File: src/rtl/program_loader_pkg.sv
// Shared types and sizing helpers for the instruction-memory program loader.
//   state_t          : loader FSM states (CHECK is only reachable with CHECKSUM_EN)
//   BYTES_PER_WORD   : bytes per instruction word at the default sizes
//   BYTE_CNT_W       : width of the in-word byte counter at the default sizes
//   bytes_per_word() / cnt_width() : same quantities for arbitrary parameters
package program_loader_pkg;

  typedef enum logic [2:0] {IDLE, RECV, WRITE, DONE, ERROR, CHECK} state_t;

  localparam int WORD_SIZE_DEF  = 32;
  localparam int BYTE_BITS_DEF  = 8;
  localparam int BYTES_PER_WORD = WORD_SIZE_DEF / BYTE_BITS_DEF;
  localparam int BYTE_CNT_W     = (BYTES_PER_WORD > 1) ? $clog2(BYTES_PER_WORD) : 1;

  function automatic int bytes_per_word(int word_size, int byte_bits);
    return word_size / byte_bits;
  endfunction

  // A one-byte word still needs a 1-bit counter to stay a legal vector.
  function automatic int cnt_width(int n);
    return (n > 1) ? $clog2(n) : 1;
  endfunction

endpackage

File: src/rtl/program_loader_if.sv
// Loader bus: byte stream in (valid/ready) plus instruction-memory write port out.
//   master : stream source / memory observer (drives byte_valid, byte_data)
//   slave  : the loader (drives byte_ready, prog, addr, code)
interface program_loader_if #(
  parameter int ADDRESS_BITS = 32,
  parameter int WORD_SIZE    = 32,
  parameter int BYTE_BITS    = 8
);
  logic                    byte_valid;
  logic [BYTE_BITS-1:0]    byte_data;
  logic                    byte_ready;
  logic                    prog;
  logic [ADDRESS_BITS-1:0] addr;
  logic [WORD_SIZE-1:0]    code;

  modport master (output byte_valid, byte_data, input byte_ready, prog, addr, code);
  modport slave  (input byte_valid, byte_data, output byte_ready, prog, addr, code);
endinterface

File: src/rtl/program_loader_byte_packer.sv
// module_byte_packer: packs a byte stream big-endian into words.
//   clk, rst_n  : clock, async active-low reset
//   in_valid    : a byte transfers this cycle
//   in_byte     : the byte
//   clear       : drop any partial word and restart at byte 0
//   word        : shift register; holds the full word the cycle after the last byte
//   word_valid  : combinational pulse on the transfer that completes a word
module module_byte_packer
  import program_loader_pkg::*;
#(
  parameter int WORD_SIZE = 32,
  parameter int BYTE_BITS = 8
) (
  input  logic                 clk,
  input  logic                 rst_n,
  input  logic                 in_valid,
  input  logic [BYTE_BITS-1:0] in_byte,
  input  logic                 clear,
  output logic [WORD_SIZE-1:0] word,
  output logic                 word_valid
);
  localparam int BPW = bytes_per_word(WORD_SIZE, BYTE_BITS);
  localparam int CW  = cnt_width(BPW);

  logic [CW-1:0] cnt;
  logic          last;

  assign last       = (cnt == CW'(BPW - 1));
  assign word_valid = in_valid && last;

  // Shifting left means the first byte of a word ends up in the top lane
  // once BPW bytes have gone in; older bytes simply fall off the top.
  always_ff @(posedge clk or negedge rst_n) begin
    if (!rst_n) begin
      word <= '0;
      cnt  <= '0;
    end else if (clear) begin
      word <= '0;
      cnt  <= '0;
    end else if (in_valid) begin
      word <= (word << BYTE_BITS) | WORD_SIZE'(in_byte);
      cnt  <= last ? '0 : cnt + CW'(1);
    end
  end
endmodule

File: src/rtl/module_program_loader.sv
// module_program_loader: writes a byte-streamed program image into instruction
// memory at word addresses 0..length-1 and holds the CPU until it is complete.
//   clk, rst_n         : clock, async active-low reset
//   start, length      : begin a load of `length` words (ignored while loading)
//   bus (slave)        : byte_valid/byte_data/byte_ready stream, prog/addr/code write port
//   busy               : RECV or WRITE
//   done / error       : sticky completion / abort flags, cleared by an accepted start
//   cpu_run            : CPU release, equal to done
// Optional feature macro CHECKSUM_EN: one extra trailing word must equal the
// mod-2^WORD_SIZE sum of the image words, else the load ends in ERROR.
module module_program_loader
  import program_loader_pkg::*;
#(
  parameter int ADDRESS_BITS = 32,
  parameter int WORD_SIZE    = 32,
  parameter int BYTE_BITS    = 8,
  parameter int MEMORY       = 1024
) (
  input  logic                    clk,
  input  logic                    rst_n,
  input  logic                    start,
  input  logic [ADDRESS_BITS-1:0] length,
  program_loader_if.slave         bus,
  output logic                    busy,
  output logic                    done,
  output logic                    error,
  output logic                    cpu_run
);
  state_t                  state, state_nxt;
  logic [ADDRESS_BITS-1:0] len_q, wcnt;
  logic [WORD_SIZE-1:0]    word;
  logic                    word_valid, xfer, start_ok;

  assign start_ok = start && (state == IDLE || state == DONE || state == ERROR);
  assign xfer     = bus.byte_valid && bus.byte_ready;
  assign cpu_run  = done;

  module_byte_packer #(.WORD_SIZE(WORD_SIZE), .BYTE_BITS(BYTE_BITS)) u_packer (
    .clk        (clk),
    .rst_n      (rst_n),
    .in_valid   (xfer),
    .in_byte    (bus.byte_data),
    .clear      (start_ok),
    .word       (word),
    .word_valid (word_valid)
  );

`ifdef CHECKSUM_EN
  localparam state_t IMG_END = CHECK;
  logic [WORD_SIZE-1:0] acc, cs_word;
  // The checksum word is compared on the cycle its last byte arrives, so
  // fold that byte in here rather than waiting for the packer register.
  assign cs_word = (word << BYTE_BITS) | WORD_SIZE'(bus.byte_data);

  always_ff @(posedge clk or negedge rst_n) begin
    if (!rst_n)              acc <= '0;
    else if (start_ok)       acc <= '0;
    else if (state == WRITE) acc <= acc + word;
  end
`else
  localparam state_t IMG_END = DONE;
`endif

  always_ff @(posedge clk or negedge rst_n) begin
    if (!rst_n) begin
      state <= IDLE;
      len_q <= '0;
      wcnt  <= '0;
    end else begin
      state <= state_nxt;
      if (start_ok) begin
        len_q <= length;
        wcnt  <= '0;
      end else if (state == WRITE) begin
        wcnt  <= wcnt + ADDRESS_BITS'(1);
      end
    end
  end

  always_comb begin
    state_nxt      = state;
    bus.byte_ready = 1'b0;
    bus.prog       = 1'b0;
    bus.addr       = '0;
    bus.code       = '0;
    busy           = 1'b0;
    done           = 1'b0;
    error          = 1'b0;
    case (state)
      IDLE, DONE, ERROR: begin
        done  = (state == DONE);
        error = (state == ERROR);
        if (start) begin
          if (length > ADDRESS_BITS'(MEMORY)) state_nxt = ERROR;
          else if (length == '0)              state_nxt = IMG_END;
          else                                state_nxt = RECV;
        end
      end
      RECV: begin
        bus.byte_ready = 1'b1;
        busy           = 1'b1;
        if (word_valid) state_nxt = WRITE;
      end
      WRITE: begin
        bus.prog = 1'b1;
        bus.addr = wcnt;
        bus.code = word;
        busy     = 1'b1;
        state_nxt = (wcnt + ADDRESS_BITS'(1) == len_q) ? IMG_END : RECV;
      end
`ifdef CHECKSUM_EN
      CHECK: begin
        bus.byte_ready = 1'b1;
        if (word_valid) state_nxt = (cs_word == acc) ? DONE : ERROR;
      end
`endif
      default: state_nxt = IDLE;
    endcase
  end
endmodule

File: src/flat_wrapper.sv
// flat-port wrapper written by rule: the top's interface ports become plain ports
module module_program_loader_flat import program_loader_pkg::*;
#(
  parameter int ADDRESS_BITS = 32,
  parameter int WORD_SIZE    = 32,
  parameter int BYTE_BITS    = 8,
  parameter int MEMORY       = 1024
)
  (clk, rst_n, start, length, busy, done, error, cpu_run, bus_byte_valid, bus_byte_data, bus_byte_ready, bus_prog, bus_addr, bus_code);
  program_loader_if #(.ADDRESS_BITS(ADDRESS_BITS), .WORD_SIZE(WORD_SIZE), .BYTE_BITS(BYTE_BITS)) bus_i ();
  input  logic clk;
  input  logic rst_n;
  input  logic start;
  input  logic [ADDRESS_BITS-1:0] length;
  output logic busy;
  output logic done;
  output logic error;
  output logic cpu_run;
  input wire logic [$bits(bus_i.byte_valid)-1:0] bus_byte_valid;
  input wire logic [$bits(bus_i.byte_data)-1:0] bus_byte_data;
  output wire logic [$bits(bus_i.byte_ready)-1:0] bus_byte_ready;
  output wire logic [$bits(bus_i.prog)-1:0] bus_prog;
  output wire logic [$bits(bus_i.addr)-1:0] bus_addr;
  output wire logic [$bits(bus_i.code)-1:0] bus_code;
  assign bus_i.byte_valid = bus_byte_valid;
  assign bus_i.byte_data = bus_byte_data;
  assign bus_byte_ready = bus_i.byte_ready;
  assign bus_prog = bus_i.prog;
  assign bus_addr = bus_i.addr;
  assign bus_code = bus_i.code;
  module_program_loader #(.ADDRESS_BITS(ADDRESS_BITS), .WORD_SIZE(WORD_SIZE), .BYTE_BITS(BYTE_BITS), .MEMORY(MEMORY)) u_core (.clk(clk), .rst_n(rst_n), .start(start), .length(length), .bus(bus_i), .busy(busy), .done(done), .error(error), .cpu_run(cpu_run));
endmodule
File: config.mk
export PLATFORM = asap7
export DESIGN_NAME = module_program_loader_flat
export DESIGN_NICKNAME = d
export VERILOG_FILES = /design/src/rtl/program_loader_pkg.sv /design/src/rtl/program_loader_if.sv /design/src/rtl/program_loader_byte_packer.sv /design/src/rtl/module_program_loader.sv /design/src/flat_wrapper.sv
export SDC_FILE = /design/constraint.sdc
export NUM_CORES = 1
export LEC_CHECK = 0
export BUFFER_PORTS_ARGS = -buffer_cell BUFx2_ASAP7_75t_R
export CORE_UTILIZATION = 55
export CORNER = BC
export CTS_CLUSTER_SIZE = 24
export DETAILED_ROUTE_END_ITERATION = 16
export GPL_TIMING_DRIVEN = 0
export MAX_ROUTING_LAYER = M5
export PLACE_DENSITY = 0.82
export SETUP_SLACK_MARGIN = 50.0
export SYNTH_ARGS = -nofsm -noshare
export SYNTH_HDL_FRONTEND = slang
export SYNTH_SLANG_ARGS = --single-unit
File: constraint.sdc
# times in ps, capacitances in fF
create_clock -name clk -period 382 [get_ports clk]
set_input_delay 57.3 -clock clk [delete_from_list [all_inputs] [get_ports clk]]
set_output_delay 57.3 -clock clk [all_outputs]
set_load 5 [all_outputs]
File: asap7_excerpts/config.mk
# Excerpt of asap7/config.mk
# The design's config.mk overrides what is set with ?=.
export DONT_USE_CELLS          = *x1p*_ASAP7* *xp*_ASAP7*
export DONT_USE_CELLS          += SDF* ICG*
export MIN_ROUTING_LAYER       ?= M2
export MIN_CLK_ROUTING_LAYER   ?= M4
export MAX_ROUTING_LAYER       ?= M7
File: asap7_excerpts/tech.lef
# Excerpt of asap7/lef/asap7_tech_1x_201209.lef
LAYER M2
  TYPE ROUTING ;
  DIRECTION HORIZONTAL ;
  WIDTH 0.018 ;
  PITCH 0.045 0.036 ;
END M2
LAYER M3
  TYPE ROUTING ;
  DIRECTION VERTICAL ;
  PITCH 0.036 ;
  WIDTH 0.018 ;
END M3
LAYER M4
  TYPE ROUTING ;
  DIRECTION HORIZONTAL ;
  PITCH 0.048 ;
  WIDTH 0.024 ;
END M4
LAYER M5
  TYPE ROUTING ;
  DIRECTION VERTICAL ;
  PITCH 0.048 ;
  WIDTH 0.024 ;
END M5
LAYER M6
  TYPE ROUTING ;
  DIRECTION HORIZONTAL ;
  PITCH 0.064 ;
  WIDTH 0.032 ;
END M6
LAYER M7
  TYPE ROUTING ;
  DIRECTION VERTICAL ;
  PITCH 0.064 ;
  WIDTH 0.032 ;
  TYPE ROUTING ;
  DIRECTION VERTICAL ;
END M7
# Excerpt of asap7/lef/asap7sc7p5t_28_R_1x_220121a.lef
SITE asap7sc7p5t
  CLASS CORE ;
  SIZE 0.054 BY 0.270 ;
END asap7sc7p5t
File: asap7_excerpts/setRC.tcl
# Excerpt of asap7/setRC.tcl
# Resistance in kohm and capacitance in fF, per um of wire. Final timing uses extracted values instead.
set_layer_rc -layer M2 -resistance 4.62311E-02 -capacitance 1.84542E-01
set_layer_rc -layer M3 -resistance 3.63251E-02 -capacitance 1.53955E-01
set_layer_rc -layer M4 -resistance 2.03083E-02 -capacitance 1.89434E-01
set_layer_rc -layer M5 -resistance 1.93005E-02 -capacitance 1.71593E-01
set_layer_rc -layer M6 -resistance 1.18619E-02 -capacitance 1.76146E-01
set_layer_rc -layer M7 -resistance 1.25311E-02 -capacitance 1.47030E-01
set_wire_rc -signal -resistance 3.23151E-02 -capacitance 1.73323E-01
set_wire_rc -clock -resistance 5.13971E-02 -capacitance 1.44549E-01
File: asap7_excerpts/cells.lib
/* Parts of the Liberty data used for synthesis and timing (excerpt, values as in the source). It
   holds, for a selection of cell families, the type with the most instances after synthesis of the
   first run. Some cells of the worst setup path after synthesis of the first run are included.
   Delay tables are given for some arcs of that path, cut to the rows and columns near its slews and
   loads. Where several tables fit an arc's edges, the slowest sets its delay; tables that set no
   delay on this path are left out. All files have the units and conditions of the first. Other
   cells, attributes and tables are omitted. */
/* asap7/lib/NLDM/asap7sc7p5t_AO_RVT_FF_nldm_211120.lib.gz */
library (asap7sc7p5t_AO_RVT_FF_nldm_211120) {
  delay_model : table_lookup;
  capacitive_load_unit (1,ff);
  leakage_power_unit : "1pW";
  time_unit : "1ps";
  voltage_unit : "1V";
  nom_temperature : 0;
  nom_voltage : 0.77;
  operating_conditions (PVT_0P77V_0C) {
    process : 1;
    temperature : 0;
    voltage : 0.77;
  }
  lu_table_template (delay_template_7x7_x1) {
    variable_1 : input_net_transition;
    variable_2 : total_output_net_capacitance;
  }
  cell (AO21x1_ASAP7_75t_R) {
    area : 0.08748;
    leakage_power () {
      value : 82.0151;
    }
    pin (Y) {
      direction : output;
      function : "(A1 * A2) + (B)";
    }
    pin (A1) {
      direction : input;
      capacitance : 0.620008;
    }
    pin (A2) {
      direction : input;
      capacitance : 0.634173;
    }
    pin (B) {
      direction : input;
      capacitance : 0.634463;
    }
  }
  cell (AO32x2_ASAP7_75t_R) {
    area : 0.13122;
    pin (Y) {
      direction : output;
      function : "(A1 * A2 * A3) + (B1 * B2)";
      timing () {
        related_pin : "A3";
        timing_sense : positive_unate;
        timing_type : combinational;
        when : "(A1 * A2 * !B1 * !B2)";
        cell_rise (delay_template_7x7_x1) {
          index_1 ("5, 10");
          index_2 ("1.44, 2.88");
          values ( \
            "21.0673, 23.9429", \
            "21.8023, 24.6861" \
          );
        }
      }
    }
    pin (A1) {
      direction : input;
      capacitance : 0.561922;
    }
    pin (A2) {
      direction : input;
      capacitance : 0.469544;
    }
    pin (A3) {
      direction : input;
      capacitance : 0.517215;
    }
    pin (B1) {
      direction : input;
      capacitance : 0.487359;
    }
    pin (B2) {
      direction : input;
      capacitance : 0.443631;
    }
  }
}
/* asap7/lib/NLDM/asap7sc7p5t_INVBUF_RVT_FF_nldm_220122.lib.gz */
library (asap7sc7p5t_INVBUF_RVT_FF_nldm_211120) {
  lu_table_template (delay_template_7x7_x1) {
    variable_1 : input_net_transition;
    variable_2 : total_output_net_capacitance;
  }
  cell (BUFx2_ASAP7_75t_R) {
    area : 0.0729;
    pin (Y) {
      direction : output;
      function : "A";
      timing () {
        related_pin : "A";
        timing_sense : positive_unate;
        timing_type : combinational;
        cell_fall (delay_template_7x7_x1) {
          index_1 ("10, 20, 40");
          index_2 ("2.88, 5.76, 11.52, 23.04");
          values ( \
            "17.2451, 21.0313, 27.9712, 41.4448", \
            "20.3794, 24.1683, 31.066, 44.5322", \
            "25.2633, 29.1814, 36.1697, 49.6531" \
          );
        }
      }
    }
    pin (A) {
      direction : input;
      capacitance : 0.577042;
    }
  }
}
/* asap7/lib/NLDM/asap7sc7p5t_SIMPLE_RVT_FF_nldm_211120.lib.gz */
library (asap7sc7p5t_SIMPLE_RVT_FF_nldm_250407) {
  lu_table_template (delay_template_7x7) {
    variable_1 : input_net_transition;
    variable_2 : total_output_net_capacitance;
  }
  cell (AND5x1_ASAP7_75t_R) {
    area : 0.11664;
    pin (Y) {
      direction : output;
      function : "(A * B * C * D * E)";
      timing () {
        related_pin : "C";
        timing_sense : positive_unate;
        timing_type : combinational;
        cell_rise (delay_template_7x7) {
          index_1 ("10, 20, 40");
          index_2 ("5.76, 11.52, 23.04");
          values ( \
            "42.8791, 58.7997, 89.2705", \
            "44.4403, 60.3535, 90.8422", \
            "47.2935, 63.2605, 93.7601" \
          );
        }
      }
    }
    pin (A) {
      direction : input;
      capacitance : 0.565781;
    }
    pin (B) {
      direction : input;
      capacitance : 0.521039;
    }
    pin (C) {
      direction : input;
      capacitance : 0.519626;
    }
    pin (D) {
      direction : input;
      capacitance : 0.519304;
    }
    pin (E) {
      direction : input;
      capacitance : 0.560405;
    }
  }
  cell (NOR2x1_ASAP7_75t_R) {
    area : 0.08748;
    cell_leakage_power : 45.8729;
    leakage_power () {
      value : 45.8729;
    }
    pin (Y) {
      direction : output;
      function : "(!A * !B)";
    }
    pin (A) {
      direction : input;
      capacitance : 1.08944;
    }
    pin (B) {
      direction : input;
      capacitance : 1.10419;
    }
  }
  cell (OR4x1_ASAP7_75t_R) {
    area : 0.10206;
    pin (Y) {
      direction : output;
      function : "(A) + (B) + (C) + (D)";
      timing () {
        related_pin : "B";
        timing_sense : positive_unate;
        timing_type : combinational;
        cell_fall (delay_template_7x7) {
          index_1 ("10, 20, 40");
          index_2 ("2.88, 5.76, 11.52");
          values ( \
            "32.2623, 40.1823, 54.3012", \
            "34.3977, 42.3257, 56.4516", \
            "38.4304, 46.4657, 60.6175" \
          );
        }
      }
    }
    pin (A) {
      direction : input;
      capacitance : 0.65693;
    }
    pin (B) {
      direction : input;
      capacitance : 0.613645;
    }
    pin (C) {
      direction : input;
      capacitance : 0.612334;
    }
    pin (D) {
      direction : input;
      capacitance : 0.630443;
    }
  }
}
/* asap7/lib/NLDM/asap7sc7p5t_SEQ_RVT_FF_nldm_220123.lib */
library (asap7sc7p5t_SEQ_RVT_FF_nldm_220123) {
  lu_table_template (delay_template_7x7) {
    variable_1 : input_net_transition;
    variable_2 : total_output_net_capacitance;
  }
  cell (DFFASRHQNx1_ASAP7_75t_R) {
    area : 0.37908;
    leakage_power () {
      value : 190.671;
    }
    pin (QN) {
      direction : output;
      function : "IQN";
      timing () {
        related_pin : "CLK";
        timing_sense : non_unate;
        timing_type : rising_edge;
        cell_fall (delay_template_7x7) {
          index_1 ("5, 10");
          index_2 ("2.88, 5.76");
          values ( \
            "46.7566, 56.3899", \
            "48.2945, 57.9249" \
          );
        }
      }
    }
    pin (CLK) {
      direction : input;
      capacitance : 0.503152;
    }
    pin (D) {
      direction : input;
      capacitance : 0.623429;
    }
    pin (RESETN) {
      direction : input;
      capacitance : 0.802909;
    }
    pin (SETN) {
      direction : input;
      capacitance : 1.16446;
    }
    ff (IQN,IQNN) {
      clear : "!SETN";
      clocked_on : "CLK";
      next_state : "!D";
      preset : "!RESETN";
    }
  }
}
---- Word level (Yosys, flattened, before mapping) ----
Cells that the tools add are included.
W data, S select, Z words.
storage, ports and cells
  register bits ........................... 101
  input port bits ......................... 44
  output and inout port bits .............. 70
  logic and storage cells ................. 49
operators by class
  add/sub/neg operators ................... 2
  magnitude comparators ................... 1
  equality and inequality tests ........... 8
  mux-type cells .......................... 20
  bitwise logic cells ..................... 1
  reductions and logical operators ........ 12
operators with widths
  cell                     count
  $mux W32                 6
  $add A32 B1 Y32 const B  1
  $eq A32 B32 Y1           1
  $gt A32 B11 Y1 const B   1
  $logic_not A32 Y1        1
  $or A32 B8 Y32           1
  $mux W2                  5
  $mux W3                  3
  $pmux W3 S3              1
  $eq A3 B2 Y1 const B     2
  $mux W1                  5
  $ne A2 B2 Y1 const B     2
  $reduce_bool A2 Y1       2
  $eq A3 B1 Y1 const B     1
  $eq A3 B3 Y1 const B     1
  $logic_and A1 B1 Y1      3
  $logic_not A3 Y1         1
  $reduce_or A3 Y1         1
  $add A2 B1 Y2 const B    1
  $eq A2 B2 Y1 const B     1
  $logic_or A1 B1 Y1       2
  $reduce_and A2 Y1        1
  $reduce_or A2 Y1         1

---- Longest topological paths before layout ----
Gate-level depths: netlist of the first run.
  word-level depth ........................ 6
  depth in mapped cells ................... 10
  depth with buffers taken out ............ 8

---- Modules after synthesis ----
Synthesis of the first run repeated with hierarchy kept, for this count alone.
second synthesis, totals
  cell total of the unflattened synthesis .. 662
  area, all modules ....................... 92.350 sq um
by module, submodules not included
  module                 instances  cells an instance  area each (sq um)
  module_program_loader  1          511                69.168
  module_byte_packer     1          151                23.182

---- Least setup slack after synthesis of the first run ----
Ideal clock, no wire load.
  path kind ............................... register -> register
  start point ............................. register u_core.wcnt[9]
  end point ............................... register u_core.state[1]
  setup time .............................. 14.8 ps
  arrival time ............................ 289.9 ps
  data required time ...................... 367.2 ps
  setup slack ............................. 77.3 ps
  stages on the path, launching flop included .. 10
  buffers on the path ..................... 1
  period minus slack after synthesis ...... 304.7 ps
  cell sequence ........................... DFFASRHQNx1 -> OR4x1 -> OR5x1 -> BUFx2 -> OR3x1 -> OR3x1 -> XNOR2x1 -> AND5x1 -> AND4x1 -> AO32x2
on the way
  longest elaborated chain between the ends .. 4
ends and longest elaborated chain
  element                   line                          text
  start: declaration        module_program_loader.sv:30   logic [ADDRESS_BITS-1:0] len_q, wcnt;
  start signal: assignment  module_program_loader.sv:75   wcnt <= wcnt + ADDRESS_BITS'(1);
  $add A32 B1 Y32           module_program_loader.sv:109  state_nxt = (wcnt + ADDRESS_BITS'(1) == len_q) ? IMG_END : RECV;
  $eq A32 B32 Y1            module_program_loader.sv:109
  $mux W2                   module_program_loader.sv:109
  $pmux W3 S3               module_program_loader.sv:89   case (state)
  end signal: assignment    module_program_loader.sv:70   state <= state_nxt;
  end: declaration          module_program_loader.sv:29   state_t state, state_nxt;
Every way passes these cells.
A chain may end at the register's enable or synchronous reset.

---- Final worst setup path of the first run ----
  start point ............................. register u_core.wcnt[1]
  end point ............................... register u_core.state[1]
The elaborated chain is that of the path after synthesis.

---- The excerpt's cells in the synthesized netlist of the first run ----
cells by type
  library cell                   count  total area (sq um)
  NOR2x1                         105    9.185
  DFFASRHQNx1                    101    38.287
  AO21x1                         58     5.074
  BUFx2                          46     3.353
  OR4x1                          17     1.735
  AND5x1                         3      0.350
  AO32x2                         1      0.131
  types not in the excerpt (28)  286    30.633
  total                          617    88.748

---- Cell delays on the worst setup path before layout of the first run ----
Ideal clock, no wire load.
launch
  path kind ............................... register -> register
  launch clock arrival .................... 0.0 ps
arc by arc
  library cell  arc        edge in and out  input slew (ps)  output load (fF)  cell delay (ps)  output arrival (ps)
  DFFASRHQNx1   CLK -> QN  rise -> fall     0.0              4.78              51.6             51.6
  OR4x1         B -> Y     fall -> fall     35.9             3.54              39.4             91.0
  OR5x1         E -> Y     fall -> fall     24.3             0.58              33.7             124.7
  BUFx2         A -> Y     fall -> fall     10.9             7.29              23.1             147.8
  OR3x1         B -> Y     fall -> fall     21.0             3.39              30.8             178.6
  OR3x1         B -> Y     fall -> fall     21.4             3.41              30.9             209.5
  XNOR2x1       A -> Y     fall -> rise     21.9             0.52              11.1             220.6
  AND5x1        C -> Y     rise -> rise     13.2             0.66              29.3             249.9
  AND4x1        A -> Y     rise -> rise     12.0             0.52              19.9             269.8
  AO32x2        A3 -> Y    rise -> rise     9.2              0.62              20.0             289.9
at the end point
  arrival time ............................ 289.9 ps
  data required time ...................... 367.2 ps
  setup slack ............................. 77.3 ps

==> flow_summary.ini, run 1 <==
[place]
place_inst = 923
port_buffers = 112
detailed_place_hpwl_um = 1580
place_area_um2 = 105
pre_cts_ws_ps = 58.5
gp_congestion = 0.653

[pwr]
clkPwrFrac_pct = 14.2
swShare_pct = 43.0
leakage_nw = 54.6
power_frac_seq_pct = 35.5
p_switching_mw = 0.698
p_int_mw = 0.927
powerDensity_mw_per_mm2 = 15200
combPwrFrac_pct = 50.3
irDropWorstVdd_mv = 5.82

[timing]
min_period_over_period_pct = 85.6
setup_viol = 0
min_period_ps = 327
hold_viol_final = 0
skew_ps = 4.15
slew_headroom_pct = 74.8
worst_pin_slew_ps = 80.5
worst_slack_ps = 55.1
grt_setup_unrepaired = false
fmax_mhz = 3060
drv_slew = 0
setup_tns_ps = 0

[cts]
clockBufferDepth = 2
cts.clk_slew.worst_paths_ps = 26
cts_tree = built
cts_max_level = 3
cts_hold_buf = 0
worstSkewPairLatency_ps = 51
cts_buffers = 9
clock_tree.root_cell = BUFx4
cts_sinks = 101

[worst_setup_path]
setup.worst_path.start_class = flop
crit_path_frequent_cell = OR3x2
critical_path_buf_inv_count = 1
required_ps = 420
cp_top_family = simple AND/OR/NAND/NOR gates
cp_slowest_cell = DFFASRHQNx1
crit_arrival_ps = 365
cp_cell_sequence = BUFx6f > OR4x1 > OR3x2 > OR3x2 > OR3x1 > XNOR2x2 > AND5x1 > AND4x1 > AO32x2
cpPeakStageDelay_ps = 45
worst-setup-path-type = reg2reg
worstPathMaxFanout = 9
worst_setup_path_end_kind = flop

[floorplanning]
pin_count = 114
die_w_um = 14.7
design.core.area_um2 = 157
initial_core_util_pct = 56.5
die-area_um2 = 216
rows = 46
fp.dieH_um = 14.7

[cells_and_area]
stdcell_count = 948
layout-drive-gt1-share_pct = 33.9
fin_nets = 895
fillerInstances = 817
antenna_cells = 0
area_growth_pct = 20.9
final_cell_mix = 153 x BUFx2, 105 x NOR2x1, 101 x DFFASRHQNx1, 101 x TIEHIx1, 58 x AO21x1
final_cell_area_um2 = 107
final_core_utilization_pct = 68.4
layout_commonest_cell = BUFx2

[route]
drc = 0
via_per_inst = 7.22
drtPass1Iterations = 4
via_count = 6840
final_antenna_net_count = 0
drt-initial-drc-count = 165
routed_wl_um = 2090
wire_per_inst_um = 2.21

[grt]
gr-total-overflow = 0
grt_pass1_vias = 6303
grt_pass1_wl_um = 3260
grt_usage_pct = 15.7
grt_max_degree = 43

[synthesis]
ys_ff_latch = 101
syn_inst = 617
synthDistinctLibCells = 35
ys_warn_count = 1
synth_async_sr_flop_share_pct = 100
netlist_area_um2 = 88.7
syn-mean-instance-area_um2 = 0.144
synthFlopType = DFFASRHQNx1
yosysSeqAreaShare_pct = 43.1

[worst_hold_path]
hp-class = in2async

[job]
max_cap_viol_count = 0

[outcome]
status = completed
-- per-layer routing --
| layer | share of wire (%) | vias to the layer above | routed length (um) | GRT usage, % |
|---|---|---|---|---|
| M7 | 0 | - | 0 | - |
| M6 | 0 | 0 | 0 | - |
| M5 | 3.3 | 0 | 70 | 2.91 |
| M4 | 14 | 78 | 294 | 3.41 |
| M3 | 49 | 599 | 1020 | 23.6 |
| M2 | 34 | 3687 | 702 | 29.1 |
| M1 | - | 2476 | - | - |
-- Yosys cell counts (all sizes together), types with 15 or more instances --
cell type	number	area, um2
NAND2	15	1.37
OAI21	51	5.95
AO21	58	5.07
AO32	15	1.76
OR4	17	1.74
OA21	17	1.74
INV	20	0.875
NOR2	105	9.19
OR2	15	1.31
BUF	52	4.05
AND2	16	1.40
DFFASRHQN	101	38.3
XNOR2	34	5.50
OR3	54	4.75
-- sequential cells by signal, indices dropped and copies added (netlist names) --
signal and flops:
u_core.u_packer.word 32, u_core.wcnt 32, u_core.u_packer.cnt 2, u_core.state 3, u_core.len_q 32
-- final cells by class --
cell class              count  area [um2]  share of cell area [%]
inverters                  20       0.889                   0.829
tie cells                 101        4.42                    4.12
repair buffers            123        9.65                    9.00
flip-flops and latches    101        38.3                    35.7
well taps                  92        2.68                    2.50
clock buffers              10        1.15                    1.07
plain buffers              52        4.13                    3.85
multi-input cells         443        45.5                    42.4
clock inverters             6       0.539                   0.503
-- power by group through the flow --
stage	sequential, mW	clock [mW]	combinational (mW)
3_3_place_gp	0.587	0	0.788
2_1_floorplan	0.570	0	0.679
4_1_cts	0.578	0.232	0.805
3_5_place_dp	0.588	0	0.801
5_1_grt	0.584	0.243	0.847
6_report	0.577	0.231	0.818
-- repair_timing --
| item | 4_1_cts | 5_1_grt |
|---|---|---|
| setup buffers | 0 | 9 |
| hold endpoints to repair | 0 | 0 |
| gates resized for setup | 4 | 5 |
| endpoints found under the setup margin | 29 | 30 |
| pin swaps | 0 | 2 |
-- logic make-up after synthesis --
| kind of cell | count (synthesis) | share of synthesized area, % |
|---|---|---|
| AOI/OAI and AO/OA | 152 | 18.0 |
| DFF | 101 | 43.1 |
| other | 1 | 0.0493 |
| and+or+nand+nor | 250 | 25.8 |
| xor gates and xnor gates | 41 | 7.46 |
| buffers and inverters | 72 | 5.55 |
-- metrics by stage --
stage                     power (mW)  hold slack [ps]
after floorplan                 1.25             39.8
after global placement          1.37             40.8
after detailed placement        1.39             41.3
after CTS                       1.62             13.2
after global routing            1.67             10.2
final                           1.63             11.8
-- final timing paths --
| check | start | endpoint | slack [ps] | cells after the start |
|---|---|---|---|---|
| setup / recovery | u_core.wcnt[1] | u_core.state[1] | 55 | 9 |
| hold / removal | rst_n | u_core.u_packer.word[25] | 12 | 1 |
| setup reg to reg | u_core.wcnt[1] | u_core.state[1] | 55 | 9 |
| hold reg to reg | u_core.u_packer.word[20] | u_core.u_packer.word[28] | 41 | 1 |
| max in group asynchronous | rst_n | u_core.wcnt[23] | 275 | 3 |
| min in group clk | bus_byte_data[2] | u_core.u_packer.word[2] | 16 | 2 |
-- worst register-to-register path: cells and delay by family (launching register included) --
family,cells,stage delay (ps)
XOR/XNOR,1,25
AND/OR/NAND/NOR,6,205
flip-flops,1,45
buffers and inverters,1,18
AO/OA/AOI/OAI,1,21
No activity file was read; power rests on OpenSTA's default activity.
==> inputs of run 2 (changes only) <==
Settings changed: CORE_UTILIZATION 55 to 57, PLACE_DENSITY 0.82 to 0.85.
==> flow_summary.ini, run 2 (synthesis results as in run 1) <==
[pwr]
irDropWorstVdd_mv = 4.82
p_int_mw = 0.916
swShare_pct = 43.7
power_frac_seq_pct = 35.4
p_switching_mw = 0.711
power.total_mw = 1.63
leakage_nw = 53.5
powerDensity_mw_per_mm2 = 15200
clkPwrFrac_pct = 14.3
combPwrFrac_pct = 50.3

[route]
drc = 0
via_per_inst = 7.37
via_count = 6933
drtPass1Iterations = 4
final_antenna_net_count = 0
wire_per_inst_um = 2.21
routed_wl_um = 2080
drt-initial-drc-count = 191

[floorplanning]
fp.dieH_um = 14.5
design.core.area_um2 = 151
rows = 45
die-area_um2 = 210
pin_count = 114
die_w_um = 14.5
initial_core_util_pct = 58.8

[place]
pre_cts_ws_ps = 57.8
detailed_place_hpwl_um = 1570
port_buffers = 112
gp_congestion = 0.653

[cts]
clockBufferDepth = 2
cts_tree = built
clock_tree.root_cell = BUFx4
worstSkewPairLatency_ps = 52
cts_max_level = 3
cts.clk_slew.worst_paths_ps = 25
cts_hold_buf = 0
cts_sinks = 101
cts_buffers = 9

[timing]
drv_slew = 0
min_period_ps = 329
fmax_mhz = 3040
slew_headroom_pct = 73.0
setup_viol = 0
worst_pin_slew_ps = 86.5
grt_setup_unrepaired = false
skew_ps = 4.55
setup_tns_ps = 0
min_period_over_period_pct = 86.0
worst_slack_ps = 53.5
hold_viol_final = 0

[cells_and_area]
area_growth_pct = 20.6
seq_area_um2 = 38.3
layout-drive-gt1-share_pct = 33.3
fin_nets = 890
fillerInstances = 772
antenna_cells = 0
layout_commonest_cell = BUFx2
largestRegisters = u_core.len_q x32, u_core.u_packer.word x32, u_core.wcnt x32
multi_input_area_um2 = 45.5
final_cell_mix = 153 x BUFx2, 105 x NOR2x1, 101 x DFFASRHQNx1, 101 x TIEHIx1, 58 x AO21x1

[worst_setup_path]
cp_slowest_cell = DFFASRHQNx1
required_ps = 421
setup.worst_path.start_class = flop
worst-setup-path-type = reg2reg
worstPathMaxFanout = 9
ff2ff_path_depth = 10
cpPeakStageDelay_ps = 45
worst_setup_path_end_kind = flop
cp_cell_sequence = BUFx6f > OR4x1 > OR3x2 > OR3x1 > OR2x2 > BUFx3 > XNOR2x2 > AND5x1 > AND4x1 > AO32x2
reg2reg_slack_ps = 53
crit_arrival_ps = 367

[worst_hold_path]
hp-class = in2async

[grt]
grt_pass1_wl_um = 3260
grt_pass1_vias = 6362
grt_usage_pct = 16.0
grt_max_degree = 44
gr-total-overflow = 0

[outcome]
status = completed

[job]
max_cap_viol_count = 0
## run 2: cell count changes in the layout (fill, tap and decap cells not counted)
| cell | delta |
|---|---|
| BUFx3 | -4 |
| INVx3 | -2 |
| OR3x1 | +2 |
| BUFx12 | -1 |
| BUFx6f | -1 |
| INVx5 | +1 |
| OR3x2 | -2 |
| CKINVDCx8 | +1 |
| CKINVDCx5p33 | +1 |
## run 2: timing repair
action / in CTS / in global routing
gates resized for setup: 5 / 2
endpoints found under the setup margin: 29 / 28
gates cloned: 0 / 0
setup buffers: 0 / 4
pin swaps: 0 / 1
## run 2: power groups by stage
stage / Clock, mW / Combinational, mW / Sequential (mW)
floorplan: 0 / 0.679 / 0.570
global placement: 0 / 0.787 / 0.586
detailed placement: 0 / 0.800 / 0.586
CTS: 0.231 / 0.807 / 0.577
global route: 0.243 / 0.846 / 0.583
finish: 0.232 / 0.819 / 0.576
## run 2: critical path, delay by kind of cell (launching register included)
kind | cells | cell delay (ps)
flip-flops | 1 | 45
buffers and inverters | 2 | 36
AND/OR/NAND/NOR | 6 | 186
XOR/XNOR | 1 | 22
AO/OA/AOI/OAI | 1 | 20
## run 2: area by class of cell
type	instances	area share (%)
Buffer	52	3.85
Clock buffer	9	0.858
Clock inverter	7	1.06
Inverter	20	0.831
Multi-Input combinational cell	443	42.5
Sequential cell	101	35.8
Tap cell	90	2.45
Tie cell	101	4.13
Timing Repair Buffer	118	8.55
## run 2: stage by stage
| stage | cells | instance area, um2 | util (%) | hold WS, ps |
|---|---|---|---|---|
| floorplan | 717 | 93.1 | - | 39.8 |
| global placement | 919 | 104 | 68.9 | 41.0 |
| detailed placement | 921 | 105 | 69.3 | 41.5 |
| CTS | 937 | 107 | 70.7 | 14.6 |
| global route | 941 | 107 | 70.9 | 13.1 |
| finish | 941 | 107 | 70.9 | 13.4 |
## run 2: layer usage
layer | routed length, um | track usage, %
M6 | 0 | -
M5 | 79 | 4.07
M3 | 1020 | 24.7
M2 | 707 | 28.6
M4 | 276 | 2.81
M7 | 0 | -
## run 2: path summary, 6_finish.rpt
kind | start | to
setup / recovery | u_core.wcnt[1] | u_core.state[1]
hold / removal | rst_n | u_core.wcnt[2]
setup reg to reg | u_core.wcnt[1] | u_core.state[1]
hold reg to reg | u_core.u_packer.word[16] | u_core.u_packer.word[24]
max in group asynchronous | rst_n | u_core.wcnt[19]
min in group clk | bus_byte_data[0] | u_core.u_packer.word[0]
==> inputs of run 3 (changes only) <==
Settings changed: REMOVE_ABC_BUFFERS from default to 1.
==> flow_summary.ini, run 3 (synthesis results as in run 1) <==
[outcome]
status = completed

[worst_setup_path]
worst-setup-path-type = reg2reg
required_ps = 419
crit_path_frequent_cell = OR3x1
crit_arrival_ps = 369
worst_setup_path_end_kind = flop
cp_slowest_cell = DFFASRHQNx1
cp_cell_sequence = OR4x1 > OR3x2 > OR3x1 > OR3x1 > XNOR2x2 > AND5x1 > AND4x1 > AO32x2
cpPeakStageDelay_ps = 64
worstPathMaxFanout = 7
setup.worst_path.start_class = flop

[cts]
worstSkewPairLatency_ps = 50
cts_tree = built
clock_tree.root_cell = BUFx4
cts_max_level = 3
cts_sinks = 101
clockBufferDepth = 2
cts_buffers = 9
cts.clk_slew.worst_paths_ps = 23

[timing]
skew_ps = 3.34
min_period_over_period_pct = 87.0
hold_viol_final = 0
slew_headroom_pct = 35.5
worst_pin_slew_ps = 206
setup_viol = 0
min_period_ps = 332
fmax_mhz = 3010
grt_setup_unrepaired = true
drv_slew = 0

[cells_and_area]
final_cell_mix = 113 x BUFx2, 105 x NOR2x1, 101 x DFFASRHQNx1, 101 x TIEHIx1, 58 x AO21x1
seq_area_um2 = 38.3
layout-drive-gt1-share_pct = 30.0
final_core_utilization_pct = 69.4
area_growth_pct = 17.9
largestRegisters = u_core.len_q x32, u_core.u_packer.word x32, u_core.wcnt x32
fillerInstances = 771
multi_input_area_um2 = 45.6
fin_nets = 849
antenna_cells = 0
layout_commonest_cell = BUFx2

[job]
max_cap_viol_count = 0

[grt]
grt_pass1_vias = 6143
grt_max_degree = 90
gr-total-overflow = 0
grt_usage_pct = 13.9
grt_pass1_wl_um = 2910

[place]
detailed_place_hpwl_um = 1310
gp_congestion = 0.637
port_buffers = 113

[pwr]
leakage_nw = 52.5
irDropWorstVdd_mv = 5.31
powerDensity_mw_per_mm2 = 15300
power.total_mw = 1.61

[route]
drc = 0
routed_wl_um = 1820
wire_per_inst_um = 2.02
drt-initial-drc-count = 214
final_antenna_net_count = 0
via_per_inst = 7.15
drtPass1Iterations = 4
via_count = 6438

[floorplanning]
die_w_um = 14.5
fp.dieH_um = 14.5
pin_count = 114
die-area_um2 = 210
rows = 45
initial_core_util_pct = 58.8
design.core.area_um2 = 151

[worst_hold_path]
hp-class = in2reg
run 3: changes by cell type in the layout (fill, tap and decap cells not counted), sizes merged:
cell and delta:
BUF -38, INV -1, CKINVDC -2
run 3: cell type report:
type,instances,area share [%]
multi-input cells,443,43.6
clock inverters,4,0.306
clock buffers,12,1.55
repair buffers,129,10.4
inverters,20,0.891
tie cells,101,4.22
flip-flops and latches,101,36.6
well taps,90,2.51
run 3: worst paths after layout:
path	depth (start not counted)	to	slack (ps)	startpoint
max	8	u_core.state[1]	50	u_core.wcnt[2]
min	2	u_core.len_q[8]	18	length[8]
max reg2reg	8	u_core.state[1]	50	u_core.wcnt[2]
min reg2reg	1	u_core.u_packer.word[24]	39	u_core.u_packer.word[16]
max in group asynchronous	2	u_core.len_q[19]	284	rst_n
min in group asynchronous	1	u_core.u_packer.word[23]	25	rst_n
run 3: worst max-delay path: cells and delay by family, from the launching register on:
kind	cells	cell delay, ps
xor+xnor	1	24
compound gates	1	21
flops	1	64
simple gates	6	206
run 3: what timing repair did:
| action | in CTS | in global routing |
|---|---|---|
| hold buffers | 0 | 0 |
| gates resized for setup | 6 | 1 |
| gates cloned | 0 | 0 |
| pin swaps | 2 | 0 |
| endpoints found under the hold margin | 0 | 0 |
| endpoints found under the setup margin | 11 | 16 |
| setup buffers | 9 | 2 |
run 3: stage by stage:
stage / hold WS [ps] / instance area [um2] / setup TNS, ps / worst slack [ps] / instances
after global routing: 15.7 / 105 / 0 / 44.2 / 900
after floorplan: 39.8 / 89.1 / -12668 / -289 / 665
final: 18.0 / 105 / 0 / 49.6 / 900
after global placement: 40.8 / 99.9 / -18239 / -380 / 868
after CTS: 17.1 / 104 / 0 / 53.8 / 898
after detailed placement: 41.2 / 102 / -31.2 / -31.2 / 873
run 3: power breakdown:
part,total [mW],internal (mW),switching [mW]
Combinational,0.775,0.370,0.405
Clock,0.253,0.116,0.137
Sequential,0.579,0.459,0.120
Total,1.61,0.945,0.662
run 3: layer usage:
metal	vias up	share of wire, %	GRT usage, %	wire length, um
M3	489	51	22.0	923
M2	3472	33	23.9	601
M1	2381	-	-	-
M4	96	10	2.13	190
M6	0	0	-	0
M7	-	0	-	0
M5	0	5.5	4.15	100
